File: config.mk
export PLATFORM = asap7
export DESIGN_NAME = bank_responder
export DESIGN_NICKNAME = d
export VERILOG_FILES = /design/src/rtl/bank_pkg.sv /design/src/rtl/onehot_enc.sv /design/src/rtl/bank_responder.sv
export SDC_FILE = /design/constraint.sdc
export NUM_CORES = 1
export LEC_CHECK = 0
export BUFFER_PORTS_ARGS = -buffer_cell BUFx2_ASAP7_75t_R
export CORE_MARGIN = 3
export CORE_UTILIZATION = 50
export CORNER = TC
export CTS_CLUSTER_SIZE = 24
export DETAILED_ROUTE_END_ITERATION = 8
export PLACE_DENSITY = 0.69
export SLEW_MARGIN = 20
export SYNTH_ARGS = -nofsm -noshare
export SYNTH_HDL_FRONTEND = slang
export SYNTH_HIERARCHICAL = 1
export SYNTH_MINIMUM_KEEP_SIZE = 0
export SYNTH_SLANG_ARGS = --single-unit
File: constraint.sdc
# times in ps, capacitances in fF
create_clock -name clk -period 767 [get_ports clk]
set_input_delay 115.05 -clock clk [delete_from_list [all_inputs] [get_ports clk]]
set_output_delay 115.05 -clock clk [all_outputs]
set_load 2 [all_outputs]
File: src/rtl/bank_pkg.sv
// rtl/bank_pkg.sv - default bank geometry and the default-size stage-1 request record
package bank_pkg;

    localparam int N_DEF      = 5;
    localparam int ADDR_W_DEF = 4;
    localparam int DATA_W_DEF = 8;
    localparam int IDX_W_DEF  = (N_DEF > 1) ? $clog2(N_DEF) : 1;

    typedef struct packed {
        logic [IDX_W_DEF-1:0]  idx;
        logic                  we;
        logic [ADDR_W_DEF-1:0] addr;
        logic [DATA_W_DEF-1:0] wdata;
        logic                  valid;
    } bank_req_t;

endpackage

File: src/rtl/onehot_enc.sv
// rtl/onehot_enc.sv - one-hot to index encoder with any/multi-hot flags
module onehot_enc #(
    parameter int N     = 5,
    parameter int IDX_W = 3
) (
    input  logic [N-1:0]     onehot,
    output logic [IDX_W-1:0] idx,
    output logic             any,
    output logic             multi
);

    always_comb begin
        idx   = '0;
        any   = 1'b0;
        multi = 1'b0;
        for (int i = 0; i < N; i++) begin
            if (onehot[i]) begin
                if (any) multi = 1'b1;
                any = 1'b1;
                idx = IDX_W'(i);
            end
        end
    end

endmodule

File: src/rtl/bank_responder.sv
// rtl/bank_responder.sv - two-stage single-bank responder for N requesters
module bank_responder
    import bank_pkg::*;
#(
    parameter int N      = N_DEF,
    parameter int ADDR_W = ADDR_W_DEF,
    parameter int DATA_W = DATA_W_DEF
) (
    input  logic                clk,
    input  logic                rst_n,
    input  logic [N-1:0]        grant,
    input  logic [N-1:0]        req_we,
    input  logic [N*ADDR_W-1:0] req_addr,
    input  logic [N*DATA_W-1:0] req_wdata,
    output logic [N-1:0]        resp_valid,
    output logic                resp_we,
    output logic [DATA_W-1:0]   resp_rdata,
    output logic                grant_err,
    output logic [7:0]          err_cnt
);

    localparam int IDX_W = (N > 1) ? $clog2(N) : 1;
    localparam int DEPTH = 2 ** ADDR_W;

    // Same shape as bank_pkg::bank_req_t, sized by this instance's parameters
    typedef struct packed {
        logic [IDX_W-1:0]  idx;
        logic              we;
        logic [ADDR_W-1:0] addr;
        logic [DATA_W-1:0] wdata;
        logic              valid;
    } s1_req_t;

    logic [IDX_W-1:0] enc_idx;
    logic             enc_any;
    logic             enc_multi;

    s1_req_t           s1_d, s1_q;
    logic              grant_err_d, grant_err_q;
    logic [7:0]        err_cnt_d, err_cnt_q;
    logic [N-1:0]      resp_valid_d, resp_valid_q;
    logic              resp_we_d, resp_we_q;
    logic [DATA_W-1:0] resp_rdata_d, resp_rdata_q;
    logic [DATA_W-1:0] mem_d [DEPTH];
    logic [DATA_W-1:0] mem_q [DEPTH];

    onehot_enc #(
        .N     (N),
        .IDX_W (IDX_W)
    ) u_onehot_enc (
        .onehot (grant),
        .idx    (enc_idx),
        .any    (enc_any),
        .multi  (enc_multi)
    );

    // Stage 1: capture the granted requester's fields; a multi-hot grant becomes a bubble
    always_comb begin
        s1_d.idx   = enc_idx;
        s1_d.we    = 1'b0;
        s1_d.addr  = '0;
        s1_d.wdata = '0;
        s1_d.valid = enc_any && !enc_multi;
        for (int i = 0; i < N; i++) begin
            if (grant[i]) begin
                s1_d.we    = req_we[i];
                s1_d.addr  = req_addr[i*ADDR_W +: ADDR_W];
                s1_d.wdata = req_wdata[i*DATA_W +: DATA_W];
            end
        end
        grant_err_d = enc_multi;
        err_cnt_d   = err_cnt_q;
        if (enc_multi && (err_cnt_q != 8'hFF)) err_cnt_d = err_cnt_q + 8'd1;
    end

    // Stage 2: memory access; write responses leave resp_rdata untouched
    always_comb begin
        for (int w = 0; w < DEPTH; w++) mem_d[w] = mem_q[w];
        resp_valid_d = '0;
        resp_we_d    = 1'b0;
        resp_rdata_d = resp_rdata_q;
        if (s1_q.valid) begin
            resp_valid_d[s1_q.idx] = 1'b1;
            if (s1_q.we) begin
                mem_d[s1_q.addr] = s1_q.wdata;
                resp_we_d        = 1'b1;
            end else begin
                resp_rdata_d = mem_q[s1_q.addr];
            end
        end
    end

    always_ff @(posedge clk or negedge rst_n) begin
        if (!rst_n) begin
            s1_q         <= '0;
            grant_err_q  <= 1'b0;
            err_cnt_q    <= 8'd0;
            resp_valid_q <= '0;
            resp_we_q    <= 1'b0;
            resp_rdata_q <= '0;
            for (int w = 0; w < DEPTH; w++) mem_q[w] <= '0;
        end else begin
            s1_q         <= s1_d;
            grant_err_q  <= grant_err_d;
            err_cnt_q    <= err_cnt_d;
            resp_valid_q <= resp_valid_d;
            resp_we_q    <= resp_we_d;
            resp_rdata_q <= resp_rdata_d;
            for (int w = 0; w < DEPTH; w++) mem_q[w] <= mem_d[w];
        end
    end

    assign resp_valid = resp_valid_q;
    assign resp_we    = resp_we_q;
    assign resp_rdata = resp_rdata_q;
    assign grant_err  = grant_err_q;
    assign err_cnt    = err_cnt_q;

endmodule
# Word level (Yosys, flattened, before mapping)
# Index checks and enable logic that the tools add are counted.
[word_totals]
ff_bits = 168
inputBits = 72
output_inout_bits = 23
elab_cells = 74
[op_classes]
n_addsub = 1
magnitude_cmp = 4
eq_ne = 1
mux = 33
bitwise_logic = 2
n_reduce_logical = 7
[op_table]
columns = ["cell", "count"]
rows = [
  ["bitwise mux 128 bit", 1],
  ["two-way mux 13 bit", 5],
  ["binary-select mux 8 bit (select 4 bit)", 1],
  ["demux 8 bit (select 4 bit)", 1],
  ["two-way mux 8 bit", 3],
  ["two-way mux 1 bit", 17],
  ["adder 8 x 1 -> 8 bit (second input constant)", 1],
  ["!= test 8 bit (second input constant)", 1],
  [">= comparator 5 bit (second input constant)", 1],
  ["less-than comparator 5 x 1 -> 1 bit (second input constant)", 1],
  ["two-way mux 5 bit", 1],
  ["inverter 4 -> 5 bit", 1],
  ["logical AND 1 bit", 4],
  ["less-than comparator 3 x 4 -> 1 bit (second input constant)", 1],
  ["two-way mux 2 bit", 2],
  ["AND reduction 2 bit", 2],
  ["demux 1 bit (select 3 bit)", 1],
  [">= comparator 3 x 1 -> 1 bit (second input constant)", 1],
  ["two-way mux 3 bit", 1],
  ["zero test 1 bit", 1],
  ["inverter 1 bit", 1],
]

# Logic depth before layout (Yosys ltp)
# Gate-level depths: netlist (run 1).
[logic_depth]
depth_word = 11
depth_mapped = 8
ltp_nobuf = 8

# Modules after synthesis
# The synthesis (run 1) kept the hierarchy.
[by_module_without_submodules]
columns = ["module", "n_inst", "cells_each", "area_each_um2", "seq_area_each_um2"]
rows = [
  ["bank_responder", 1, 904, 131.351, 63.685],
  ["onehot_enc", 1, 11, 0.991, 0.000],
]

# Worst setup path after synthesis (run 1)
# OpenSTA, ideal clock, no wires.
[synth_path]
path_type = "input to register"
start = "input grant[0]"
end = "register err_cnt_q[6] (netlist: err_cnt[6])"
setup_ps = 26.0
t_arrival_ps = 281.1
required_time_ps = 741.0
path_slack_ps = 460.0
cell_stages = 8
path_buffers = 0
cell_sequence = "OR3x1 -> OA21x2 -> OA22x2 -> INVx1 -> OR3x1 -> OR3x1 -> INVx1 -> AOI21x1"
[synth_between]
elab_chain_cells = 10
word_cells_on_any_way = 13
cone_classes = "12 x mux; 1 x reduce/logical"
[synth_rtl]
columns = ["element", "line", "rtl"]
rows = [
  ["start: declaration", "bank_responder.sv:11", "input logic [N-1:0] grant,"],
  ["two-way mux 1 bit (*)", "onehot_enc.sv:17", "if (onehot[i]) begin"],
  ["two-way mux 1 bit", "onehot_enc.sv:18", "if (any) multi = 1'b1;"],
  ["two-way mux 1 bit", "onehot_enc.sv:17", ""],
  ["two-way mux 1 bit", "onehot_enc.sv:18", ""],
  ["two-way mux 1 bit", "onehot_enc.sv:17", ""],
  ["two-way mux 1 bit", "onehot_enc.sv:18", ""],
  ["two-way mux 1 bit", "onehot_enc.sv:17", ""],
  ["two-way mux 1 bit", "onehot_enc.sv:18", ""],
  ["two-way mux 1 bit (*)", "onehot_enc.sv:17", ""],
  ["named net enc_multi", "bank_responder.sv:36", "logic enc_multi;"],
  ["logical AND 1 bit (*)", "bank_responder.sv:73", "if (enc_multi && (err_cnt_q != 8'hFF)) err_cnt_d = err_cnt_q + 8'd1;"],
  ["end signal: assignment", "bank_responder.sv:105", "err_cnt_q <= err_cnt_d;"],
  ["end: declaration", "bank_responder.sv:40", "logic [7:0] err_cnt_d, err_cnt_q;"],
]
# Mark *: on every way through the listed nets, which the timed path passes. The rest lies on a longest branch.
# A chain may end at the register's enable or synchronous reset.

# Worst setup path after layout (run 1)
[layout_path]
start = "register s1_q[10] (netlist bit)"
end = "register mem_q[105] (netlist bit)"
[layout_between]
elab_chain_cells = 6
word_cells_on_any_way = 7
cone_classes = "2 x order compare; 3 x mux; 1 x bitwise; 1 x reduce/logical"
[layout_rtl]
columns = ["element", "line", "rtl"]
rows = [
  ["start: declaration", "bank_responder.sv:38", "s1_req_t s1_d, s1_q;"],
  ["start signal: assignment", "bank_responder.sv:95", "s1_q <= '0;"],
  ["start signal: assignment", "bank_responder.sv:103", "s1_q <= s1_d;"],
  ["inverter 4 -> 5 bit (not written as such) (*)", "bank_responder.sv:85", "mem_d[s1_q.addr] = s1_q.wdata;"],
  [">= comparator 5 bit (not written as such) or less-than comparator 5 x 1 -> 1 bit (tied branches)", "bank_responder.sv:85", ""],
  ["logical AND 1 bit (not written as such)", "bank_responder.sv:85", ""],
  ["two-way mux 8 bit (not written as such)", "bank_responder.sv:85", ""],
  ["demux 8 bit (select 4 bit) (*)", "bank_responder.sv:85", ""],
  ["bitwise mux 128 bit (*)", "bank_responder.sv:85", ""],
  ["end: declaration", "bank_responder.sv:45", "logic [DATA_W-1:0] mem_q [DEPTH];"],
]
# Every way passes the cells marked *; elsewhere a longest branch is shown, timed or not.

==> results of run 1 <==
==> placed cells by master, fill, tap and decap left out, drive strengths merged <==
master     count
AO33           5
NOR2           5
DFFASRHQN    168
AO21          59
OR4            6
MAJ            1
OA211         40
AND4           4
AND3          10
OA22          14
AOI21          4
OR3           19
AND2          17
XNOR2          4
TIEHI        168
OR2           11
CKINVDC        1
AO32           5
OR5            1
INV           95
OAI21         13
AOI211        13
OA21         147
OAI22          3
BUF          119
NAND2        214
==> per-stage QoR <==
step | setup slack (ps) | util (%) | std cells
CTS | 254 | 58.1 | 1263
detailed placement | 258 | 55.9 | 1231
global placement | 266 | 55.9 | 1231
finish | 252 | 58.3 | 1264
global route | 229 | 58.3 | 1264
floorplan | 460 | - | 1082
==> registers in the layout, summed over array words and instances, names as in the netlist <==
name and cells:
resp_we 1, s1_q 17, resp_valid 5, resp_rdata 8, err_cnt 8, grant_err 1
mem_q 128
==> worst max path at each step <==
stage	from	end	depth (start not counted)
global placement	s1_q[10]$_DFF_PN0_	mem_q[107]$_DFFE_PN0P_	5
detailed placement	s1_q[10]$_DFF_PN0_	mem_q[105]$_DFFE_PN0P_	5
finish	s1_q[10]$_DFF_PN0_	mem_q[105]$_DFFE_PN0P_	5
CTS	s1_q[10]$_DFF_PN0_	mem_q[105]$_DFFE_PN0P_	5
floorplan	grant[0]	err_cnt[6]$_DFFE_PN0P_	8
global route	s1_q[10]$_DFF_PN0_	mem_q[105]$_DFFE_PN0P_	5
==> layer usage <==
| layer | GRT usage [%] | up-vias | share of wire, % | routed length (um) |
|---|---|---|---|---|
| M2 | 14.7 | 5043 | 35 | 1020 |
| M3 | 13.1 | 491 | 47 | 1350 |
| M7 | 0 | - | 0 | 0 |
| M5 | 3.58 | 4 | 7.3 | 213 |
| M4 | 2.79 | 121 | 11 | 315 |
| M1 | - | 3323 | - | - |
| M6 | 0 | 0 | 0 | 0 |
==> report_power, final <==
part	internal [W]	switching, W	leakage, nW
combinational	0.000167	0.000124	58.3
clock	0.000123	0.000105	7.65
sequential	0.000333	0.0000639	28.0
==> logic make-up after synthesis <==
group | after synthesis | share of synthesized area [%]
fa+ha+maj | 1 | 0.0992
compound gates | 303 | 24.8
simple gates | 287 | 19.2
xor+xnor | 4 | 0.485
other cells | 1 | 0.0331
flops | 168 | 48.1
buf+inv | 151 | 7.25
==> cell type report <==
type | instances | area share [%]
clock buffers | 22 | 2.88
clock inverters | 10 | 0.795
inverters | 86 | 2.51
multi-input cells | 595 | 39.3
flip-flops and latches | 168 | 42.4
well taps | 118 | 2.29
tie cells | 168 | 4.89
repair buffers | 97 | 5.02
==> metrics.txt, run 1 <==
# TYPE chip_impl_metric gauge
chip_impl_info{name="outcome",value="finished clean"} 1
chip_impl_metric{name="cts_inserted_buffers",unit=""} 17
chip_impl_metric{name="die_area",unit="um^2"} 496
chip_impl_metric{name="global_route.overflow_total",unit=""} 0
chip_impl_metric{name="crit_arrival",unit="ps"} 580
chip_impl_metric{name="setup-tns-final",unit="ps"} 0
chip_impl_metric{name="max_cap_violations",unit=""} 0
chip_impl_metric{name="final-setup-viol-count",unit=""} 0
chip_impl_metric{name="timing.final.hold_violations",unit=""} 0
chip_impl_metric{name="postCtsSetupBuffers",unit=""} 0
chip_impl_metric{name="clock_tree.buffer_depth",unit=""} 2
chip_impl_metric{name="yosysSeqAreaShare",unit="%"} 48.1
chip_impl_metric{name="gp_congestion",unit=""} 0.550
chip_impl_metric{name="synth_top_area_share",unit="%"} 48.1
chip_impl_metric{name="area.sequential",unit="um^2"} 63.7
chip_impl_metric{name="vdd_drop_max",unit="mV"} 2.78
chip_impl_metric{name="routed_via_density",unit=""} 7.11
chip_impl_metric{name="die_height",unit="um"} 22.3
chip_impl_metric{name="finalPower",unit="W"} 0.000916
chip_impl_metric{name="post_synth.cell_area_avg",unit="um^2"} 0.145
chip_impl_metric{name="post_cts.resized_instances",unit=""} 0
chip_impl_metric{name="number_of_instances_in_the_synthesized_netlist",unit=""} 915
chip_impl_metric{name="route.antenna.remaining_nets",unit=""} 0
chip_impl_metric{name="final.min_clock_period",unit="ps"} 515
chip_impl_info{name="reg2reg_from",value="s1_q[10]$_DFF_PN0_"} 1
chip_impl_metric{name="timing.slew.headroom",unit="%"} 20.4
chip_impl_metric{name="power-per-cell-area",unit="nW/um^2"} 6100
chip_impl_info{name="timing.critical_path.max_delay_family",value="simple AND/OR/NAND/NOR gates"} 1
chip_impl_info{name="worstSetupEndpointType",value="flop"} 1
chip_impl_metric{name="reg2reg_setup_slack",unit="ps"} 252
chip_impl_metric{name="drt_wl_total",unit="mm"} 2.90
chip_impl_info{name="netlist_top_cells_area",value="DFFASRHQNx1 (48%), NAND2x1 (14%), OA21x2 (11%), AO21x1 (3.9%), OA211x2 (3.5%)"} 1
chip_impl_info{name="critical-path-slowest-cell",value="INVx2"} 1
chip_impl_info{name="cp_common_cell",value="NAND2x1"} 1
chip_impl_info{name="synth_most_common_cell",value="NAND2x1"} 1
chip_impl_metric{name="routed-via-count",unit=""} 8982
chip_impl_metric{name="port_buffers",unit=""} 94
chip_impl_info{name="timing.critical_path.from_type",value="flop"} 1
chip_impl_metric{name="power.static_leakage",unit="nW"} 93.9
chip_impl_metric{name="clk_transition_reported_paths",unit="ps"} 17
chip_impl_metric{name="grt_first_pass_wirelength",unit="mm"} 4.44
chip_impl_metric{name="area_growth",unit="%"} 13.6
chip_impl_metric{name="layout_worst_path_cycle_share",unit="%"} 67.2
chip_impl_info{name="critical_path_class",value="flop to flop"} 1
chip_impl_metric{name="crit_path_largest_cell_delay",unit="ps"} 129
chip_impl_metric{name="worstPathRequired",unit="ps"} 832
chip_impl_metric{name="die_width",unit="um"} 22.3
chip_impl_metric{name="hpwl_after_dpl",unit="mm"} 2.02
chip_impl_metric{name="boundaryPins",unit=""} 95
chip_impl_info{name="rsz0062_at_grt",value="false"} 1
chip_impl_info{name="synth-main-ff-cell",value="DFFASRHQNx1"} 1
chip_impl_metric{name="grt_pass1_vias",unit=""} 8188
chip_impl_metric{name="drtIter0Drc",unit=""} 295
chip_impl_metric{name="drt_pass1_iterations",unit=""} 4
chip_impl_metric{name="clkSinkCount",unit=""} 168
chip_impl_metric{name="start_util",unit="%"} 51.3
chip_impl_metric{name="fmax",unit="MHz"} 1940
chip_impl_metric{name="cp_num_buf_inv",unit=""} 1
chip_impl_metric{name="worst_slew_pin_slew",unit="ps"} 255
chip_impl_metric{name="place_area",unit="um^2"} 144
chip_impl_metric{name="crit_fanout",unit=""} 42
chip_impl_metric{name="design.final.nets",unit=""} 1205
chip_impl_metric{name="fillerInstances",unit=""} 1420
chip_impl_metric{name="multi_input_area",unit="um^2"} 59.0
chip_impl_metric{name="synthesis.area",unit="um^2"} 132
chip_impl_metric{name="design_area",unit="um^2"} 150
chip_impl_metric{name="row_count",unit=""} 59
chip_impl_info{name="worstReg2RegEnd",value="mem_q[105]$_DFFE_PN0P_"} 1
chip_impl_metric{name="route.detailed.wl_per_inst",unit="um"} 2.29
chip_impl_metric{name="remaining_drc_errors",unit=""} 0
chip_impl_metric{name="synthesis_warning_total",unit=""} 33
chip_impl_metric{name="clkLatencyLatePin",unit="ps"} 86
chip_impl_metric{name="antenna-diode-count",unit=""} 0
chip_impl_info{name="synth.cells.most_frequent",value="NAND2x1 (213), DFFASRHQNx1 (168), OA21x2 (147)"} 1
chip_impl_metric{name="layout-drive-gt1-share",unit="%"} 32.5
chip_impl_metric{name="final_max_slew_viol_count",unit=""} 0
chip_impl_info{name="synth_top_area_cell",value="DFFASRHQNx1"} 1
chip_impl_metric{name="grt_use_total",unit="%"} 6.94
chip_impl_metric{name="number_of_library_cell_types_mapped_by_synthesis",unit=""} 33
chip_impl_metric{name="grt_max_degree",unit=""} 129
chip_impl_metric{name="number_of_hold_repair_buffers_added_at_the_cts_stage",unit=""} 0
chip_impl_info{name="critical_path.cell_chain",value="INVx2 -> AND3x1 -> NAND2x1 -> NAND2x1 -> OA21x2"} 1
chip_impl_metric{name="synth_register_bits",unit=""} 168
chip_impl_metric{name="core_region_area",unit="um^2"} 258
chip_impl_metric{name="fin_hold_ws",unit="ps"} 39.4
chip_impl_info{name="ctsRootBufferMaster",value="BUFx4"} 1
chip_impl_metric{name="reg2regPathDepth",unit=""} 5
chip_impl_metric{name="ys_async_rst_share",unit="%"} 100
chip_impl_metric{name="cts-htree-levels",unit=""} 4
chip_impl_info{name="hold_class",value="input port to asynchronous set/reset pin"} 1
chip_impl_metric{name="final.setup_skew",unit="ps"} 6.00
chip_impl_info{name="clock_tree_from_tritoncts",value="built"} 1
(Power assumes the default switching activity.)
==> inputs of run 2 (changes only) <==
- clock period: 767 -> 510 ps (I/O delays scaled with it)
==> metrics.txt, run 2 (synthesized netlist as in run 1, its figures left out) <==
# TYPE chip_impl_metric gauge
chip_impl_info{name="critical_path_class",value="flop to flop"} 1
chip_impl_metric{name="setup-tns-final",unit="ps"} 0
chip_impl_metric{name="final.min_clock_period",unit="ps"} 381
chip_impl_info{name="outcome",value="finished clean"} 1
chip_impl_metric{name="power-per-cell-area",unit="nW/um^2"} 9130
chip_impl_metric{name="cts_inserted_buffers",unit=""} 17
chip_impl_metric{name="drt_pass1_iterations",unit=""} 4
chip_impl_metric{name="design.final.nets",unit=""} 1208
chip_impl_metric{name="routed_via_density",unit=""} 7.20
chip_impl_metric{name="cts-htree-levels",unit=""} 4
chip_impl_metric{name="route.detailed.wl_per_inst",unit="um"} 2.36
chip_impl_metric{name="remaining_drc_errors",unit=""} 0
chip_impl_metric{name="final.setup_skew",unit="ps"} 9.09
chip_impl_metric{name="timing.slew.headroom",unit="%"} 21.3
chip_impl_metric{name="clk_transition_reported_paths",unit="ps"} 21
chip_impl_metric{name="boundaryPins",unit=""} 95
chip_impl_metric{name="hpwl_after_dpl",unit="mm"} 2.11
chip_impl_metric{name="clock_tree.buffer_depth",unit=""} 2
chip_impl_info{name="timing.critical_path.from",value="s1_q[9]$_DFF_PN0_"} 1
chip_impl_metric{name="place_area",unit="um^2"} 145
chip_impl_metric{name="place.detailed.instances",unit=""} 1235
chip_impl_metric{name="final-instance-count-excl-fill",unit=""} 1267
chip_impl_metric{name="start_util",unit="%"} 51.3
chip_impl_metric{name="route.antenna.remaining_nets",unit=""} 0
chip_impl_info{name="mostFrequentLayoutCells",value="NAND2x1 (213), DFFASRHQNx1 (168), TIEHIx1 (168)"} 1
chip_impl_metric{name="final_max_slew_viol_count",unit=""} 0
chip_impl_info{name="ctsRootBufferMaster",value="BUFx4"} 1
chip_impl_info{name="worstReg2RegEnd",value="mem_q[107]$_DFFE_PN0P_"} 1
chip_impl_info{name="worstSetupEndpointType",value="flop"} 1
chip_impl_metric{name="row_count",unit=""} 59
chip_impl_metric{name="layout_worst_path_cycle_share",unit="%"} 74.8
chip_impl_info{name="largest_register",value="mem_q"} 1
chip_impl_metric{name="drtIter0Drc",unit=""} 232
chip_impl_metric{name="antenna-diode-count",unit=""} 0
chip_impl_metric{name="timing.final.hold_violations",unit=""} 0
chip_impl_metric{name="core_region_area",unit="um^2"} 258
chip_impl_metric{name="drt_wl_total",unit="mm"} 2.99
chip_impl_metric{name="crit_fanout",unit=""} 24
chip_impl_metric{name="postCtsSetupBuffers",unit=""} 0
chip_impl_metric{name="clkSinkCount",unit=""} 168
chip_impl_metric{name="utilization",unit="%"} 58.4
chip_impl_info{name="reg_top3",value="mem_q x128, s1_q x17"} 1
chip_impl_metric{name="vdd_drop_max",unit="mV"} 4.16
chip_impl_metric{name="final-setup-viol-count",unit=""} 0
chip_impl_metric{name="reg2reg_setup_slack",unit="ps"} 129
chip_impl_metric{name="layout-drive-gt1-share",unit="%"} 32.6
chip_impl_metric{name="max_cap_violations",unit=""} 0
chip_impl_metric{name="routed-via-count",unit=""} 9118
chip_impl_info{name="critical-path-slowest-cell",value="DFFASRHQNx1"} 1
chip_impl_metric{name="die_area",unit="um^2"} 496
chip_impl_metric{name="global_route.overflow_total",unit=""} 0
chip_impl_metric{name="grt_pass1_vias",unit=""} 8171
chip_impl_info{name="clock_tree_from_tritoncts",value="built"} 1
chip_impl_info{name="critical_path.cell_chain",value="AND3x1 -> NAND2x1 -> NAND2x1 -> OA21x2"} 1
chip_impl_metric{name="design_area",unit="um^2"} 151
chip_impl_metric{name="crit_path_largest_cell_delay",unit="ps"} 126
chip_impl_metric{name="worst_slew_pin_slew",unit="ps"} 252
chip_impl_metric{name="grt_max_degree",unit=""} 77
chip_impl_info{name="cp_common_cell",value="NAND2x1"} 1
chip_impl_info{name="worstSetupEndpoint",value="mem_q[107]$_DFFE_PN0P_"} 1
chip_impl_metric{name="clkLatencyLatePin",unit="ps"} 89
chip_impl_info{name="timing.critical_path.from_type",value="flop"} 1
chip_impl_metric{name="reg2regPathDepth",unit=""} 4
chip_impl_metric{name="crit_arrival",unit="ps"} 447
chip_impl_info{name="rsz0062_at_grt",value="false"} 1
chip_impl_metric{name="post_cts.resized_instances",unit=""} 0
chip_impl_metric{name="port_buffers",unit=""} 94
chip_impl_metric{name="grt_first_pass_wirelength",unit="mm"} 4.55
chip_impl_metric{name="power.static_leakage",unit="nW"} 93.5
chip_impl_info{name="reg2reg_from",value="s1_q[9]$_DFF_PN0_"} 1
chip_impl_metric{name="worstPathRequired",unit="ps"} 576
chip_impl_metric{name="gp_congestion",unit=""} 0.551
chip_impl_info{name="hold_class",value="input port to asynchronous set/reset pin"} 1
chip_impl_metric{name="grt_use_total",unit="%"} 7.10
chip_impl_metric{name="die_height",unit="um"} 22.3
chip_impl_metric{name="area_growth",unit="%"} 13.8
chip_impl_metric{name="fmax",unit="MHz"} 2620
chip_impl_info{name="final_common_cell",value="NAND2x1"} 1
chip_impl_metric{name="flip_flop_count_of_the_largest_register_after_layout",unit=""} 128
chip_impl_metric{name="number_of_hold_repair_buffers_added_at_the_cts_stage",unit=""} 0
chip_impl_metric{name="die_width",unit="um"} 22.3
[run 2: report_power, final]
part | total (W) | switching (W) | internal (W) | leakage (nW)
Sequential | 0.000597 | 0.0000955 | 0.000501 | 28.0
Clock | 0.000338 | 0.000167 | 0.000171 | 7.38
Combinational | 0.000440 | 0.000190 | 0.000250 | 58.0
[run 2: per-layer routing]
layer,part of all wire [%],track usage [%],wire (um)
M2,35,15.0,1030
M3,48,13.7,1430
M4,11,3.00,339
M5,6.5,3.07,195
M6,0,0,0
M7,0,0,0
[run 2: metrics by stage]
stage / power (W) / hold WS (ps) / worst slack (ps)
floorplan: 0.000967 / 55.3 / 238
global placement: 0.00104 / 60.8 / 141
detailed placement: 0.00104 / 61.4 / 135
CTS: 0.00138 / 8.77 / 131
global route: 0.00142 / 5.11 / 113
finish: 0.00137 / 7.70 / 129
[run 2: layout make-up]
cell class / instances / area (um^2)
clock buffer: 20 / 3.85
clock inverter: 12 / 1.95
fill: 1395 / 107
inverter: 86 / 3.78
multi-input combinational: 595 / 59.0
sequential: 168 / 63.7
tap: 118 / 3.44
tie: 168 / 7.35
timing repair buffer: 100 / 7.52
[run 2: worst min path at each step]
stage	startpoint	end	slack, ps
2_1_floorplan	rst_n	err_cnt[0]$_DFFE_PN0P_	55
3_3_place_gp	err_cnt[7]$_DFFE_PN0P_	err_cnt[7]$_DFFE_PN0P_	61
3_5_place_dp	err_cnt[7]$_DFFE_PN0P_	err_cnt[7]$_DFFE_PN0P_	61
4_1_cts	req_wdata[33]	s1_q[2]$_DFF_PN0_	9
5_1_grt	req_wdata[33]	s1_q[2]$_DFF_PN0_	5
6_report	rst_n	mem_q[56]$_DFFE_PN0P_	8
[run 2: critical path, delay by kind of cell, from the launching register on]
kind	cells	cell delay [ps]
flops	1	126
compound gates	1	25
simple gates	3	206
==> inputs of run 3 (changes only) <==
- PLACE_DENSITY: 0.69 -> 0.71
- clock period: 510 -> 340 ps (I/O delays scaled with it)
==> metrics.txt, run 3 (synthesized netlist as in run 1, its figures left out) <==
# TYPE chip_impl_metric gauge
chip_impl_metric{name="clkLatencyLatePin",unit="ps"} 87
chip_impl_info{name="critical_path_class",value="flop to flop"} 1
chip_impl_metric{name="antenna-diode-count",unit=""} 0
chip_impl_metric{name="final.min_clock_period",unit="ps"} 319
chip_impl_metric{name="multi_input_area",unit="um^2"} 59.0
chip_impl_info{name="worstSetupEndpointType",value="flop"} 1
chip_impl_metric{name="power.static_leakage",unit="nW"} 100
chip_impl_metric{name="reg2regPathDepth",unit=""} 6
chip_impl_metric{name="crit_fanout",unit=""} 38
chip_impl_metric{name="final_max_slew_viol_count",unit=""} 0
chip_impl_info{name="critical-path-slowest-cell",value="DFFASRHQNx1"} 1
chip_impl_metric{name="fmax",unit="MHz"} 3140
chip_impl_metric{name="clock_tree.buffer_depth",unit=""} 2
chip_impl_metric{name="global_route.overflow_total",unit=""} 0
chip_impl_metric{name="start_util",unit="%"} 51.3
chip_impl_metric{name="vdd_drop_max",unit="mV"} 5.31
chip_impl_metric{name="fin_hold_ws",unit="ps"} 4.34
chip_impl_metric{name="port_buffers",unit=""} 94
chip_impl_info{name="timing.critical_path.max_delay_family",value="flip-flops"} 1
chip_impl_info{name="reg_top3",value="mem_q x128, s1_q x17"} 1
chip_impl_metric{name="final-setup-viol-count",unit=""} 0
chip_impl_metric{name="net_switching_power",unit="W"} 0.000664
chip_impl_metric{name="power-per-cell-area",unit="nW/um^2"} 13400
chip_impl_metric{name="power.share.clock",unit="%"} 24.7
chip_impl_metric{name="final-instance-count-excl-fill",unit=""} 1323
chip_impl_metric{name="die_area",unit="um^2"} 496
chip_impl_metric{name="setup-tns-final",unit="ps"} 0
chip_impl_metric{name="place_worst_setup_slack",unit="ps"} 39.3
chip_impl_info{name="timing.critical_path.from_type",value="flop"} 1
chip_impl_metric{name="core_region_area",unit="um^2"} 258
chip_impl_metric{name="crit_cells",unit=""} 6
chip_impl_info{name="critical_path.cell_chain",value="INVx2 -> BUFx6f -> NAND2x1 -> OA211x2 -> OR4x1 -> OA21x2"} 1
chip_impl_metric{name="comb_power_share",unit="%"} 32.4
chip_impl_metric{name="grt_max_degree",unit=""} 47
chip_impl_metric{name="area_growth",unit="%"} 17.1
chip_impl_info{name="final_common_cell",value="NAND2x1"} 1
chip_impl_metric{name="gp_congestion",unit=""} 0.543
chip_impl_info{name="ctsRootBufferMaster",value="BUFx4"} 1
chip_impl_metric{name="row_count",unit=""} 59
chip_impl_info{name="largest_register",value="mem_q"} 1
chip_impl_metric{name="power.switching_fraction",unit="%"} 32.0
chip_impl_metric{name="clkSinkCount",unit=""} 168
chip_impl_metric{name="timing.final.hold_violations",unit=""} 0
chip_impl_metric{name="worst_slew_pin_slew",unit="ps"} 155
chip_impl_metric{name="flip_flop_count_of_the_largest_register_after_layout",unit=""} 128
chip_impl_metric{name="routed_via_density",unit=""} 7.06
chip_impl_metric{name="intPower",unit="W"} 0.00141
chip_impl_info{name="rsz0062_at_grt",value="false"} 1
chip_impl_metric{name="crit_arrival",unit="ps"} 397
chip_impl_metric{name="route.antenna.remaining_nets",unit=""} 0
chip_impl_metric{name="area.sequential",unit="um^2"} 63.7
chip_impl_metric{name="timing.slew.headroom",unit="%"} 51.6
chip_impl_metric{name="fillerInstances",unit=""} 1381
chip_impl_info{name="clock_tree_from_tritoncts",value="built"} 1
chip_impl_metric{name="clk_transition_reported_paths",unit="ps"} 18
chip_impl_metric{name="place.detailed.instances",unit=""} 1263
chip_impl_metric{name="route.detailed.wl_per_inst",unit="um"} 2.24
chip_impl_metric{name="drtIter0Drc",unit=""} 229
chip_impl_metric{name="grt_use_total",unit="%"} 7.04
chip_impl_metric{name="hpwl_after_dpl",unit="mm"} 2.15
chip_impl_metric{name="worstPathRequired",unit="ps"} 418
chip_impl_metric{name="design.final.nets",unit=""} 1264
chip_impl_metric{name="grt_first_pass_wirelength",unit="mm"} 4.50
chip_impl_metric{name="layout-drive-gt1-share",unit="%"} 35.8
chip_impl_metric{name="cp_num_buf_inv",unit=""} 2
chip_impl_info{name="hold_class",value="input port to flop"} 1
chip_impl_metric{name="drt_wl_total",unit="mm"} 2.97
chip_impl_metric{name="final.setup_skew",unit="ps"} 7.33
chip_impl_metric{name="p_seq_share",unit="%"} 43.0
chip_impl_metric{name="remaining_drc_errors",unit=""} 0
chip_impl_metric{name="crit_path_largest_cell_delay",unit="ps"} 80
chip_impl_metric{name="max_cap_violations",unit=""} 0
chip_impl_metric{name="hold_path_depth",unit=""} 3
chip_impl_metric{name="drt_pass1_iterations",unit=""} 4
chip_impl_info{name="mostFrequentLayoutCells",value="NAND2x1 (213), DFFASRHQNx1 (168), TIEHIx1 (168)"} 1
chip_impl_metric{name="cts-htree-levels",unit=""} 4
chip_impl_metric{name="routed-via-count",unit=""} 9342
chip_impl_metric{name="grt_pass1_vias",unit=""} 8357
chip_impl_metric{name="boundaryPins",unit=""} 95
chip_impl_metric{name="cts_inserted_buffers",unit=""} 17
chip_impl_info{name="outcome",value="finished clean"} 1
chip_impl_metric{name="final_worst_path_setup_slack",unit="ps"} 21.2
chip_impl_metric{name="layout_worst_path_cycle_share",unit="%"} 93.8
chip_impl_metric{name="die_width",unit="um"} 22.3
chip_impl_metric{name="die_height",unit="um"} 22.3
[run 3: changes by cell type in the layout (fill, tap and decap cells not counted), sizes merged]
cell,delta
CKINVDC,-2
BUF,+58
[run 3: path summary, 6_finish.rpt]
check,startpoint,to,slack (ps)
max reg2reg,s1_q[10]$_DFF_PN0_,resp_rdata[6]$_DFFE_PN0P_,21
max,s1_q[10]$_DFF_PN0_,resp_rdata[6]$_DFFE_PN0P_,21
min in group asynchronous,rst_n,s1_q[13]$_DFF_PN0_,12
max in group asynchronous,rst_n,mem_q[122]$_DFFE_PN0P_,201
min,req_wdata[37],s1_q[6]$_DFF_PN0_,4
min reg2reg,err_cnt[7]$_DFFE_PN0P_,err_cnt[7]$_DFFE_PN0P_,59
[run 3: area by class of cell]
class | count | area share (%)
clock buffers | 22 | 2.76
tie cells | 168 | 4.74
clock inverters | 10 | 0.790
flip-flops and latches | 168 | 41.1
well taps | 118 | 2.22
inverters | 86 | 2.44
repair buffers | 156 | 7.87
multi-input cells | 595 | 38.1
[run 3: power by group through the flow]
stage	registers [W]	logic, W	clock network, W
after floorplan	0.000884	0.000567	0
after global placement	0.000903	0.000658	0
after detailed placement	0.000901	0.000666	0
after CTS	0.000892	0.000672	0.000513
after global routing	0.000902	0.000707	0.000532
final	0.000891	0.000672	0.000512
[run 3: tightest hold or removal path: stages]
cell    delay (ps)
BUFx2           15
BUFx2           17
OA22x2          22
[run 3: repair_timing]
| action | in CTS | in global routing |
|---|---|---|
| hold buffers | 17 | 11 |
| setup buffers | 0 | 0 |
| endpoints found under the setup margin | 0 | 0 |
| gates resized for setup | 0 | 0 |
| hold endpoints to repair | 59 | 18 |
[run 3: routing by layer]
metal	vias to the layer above	global-route usage [%]	wire [um]
M1	3441	-	-
M2	5175	15.3	1040
M3	568	13.1	1370
M4	142	2.33	311
M5	14	3.89	245
M6	2	0	1
M7	-	0	0
[run 3: per-stage QoR]
step | total power, W | util, % | instance area (um^2)
after floorplan | 0.00145 | - | 140
after global placement | 0.00156 | 57.1 | 147
after detailed placement | 0.00157 | 57.1 | 147
after CTS | 0.00208 | 59.7 | 154
after global routing | 0.00214 | 60.0 | 155
final | 0.00207 | 60.0 | 155
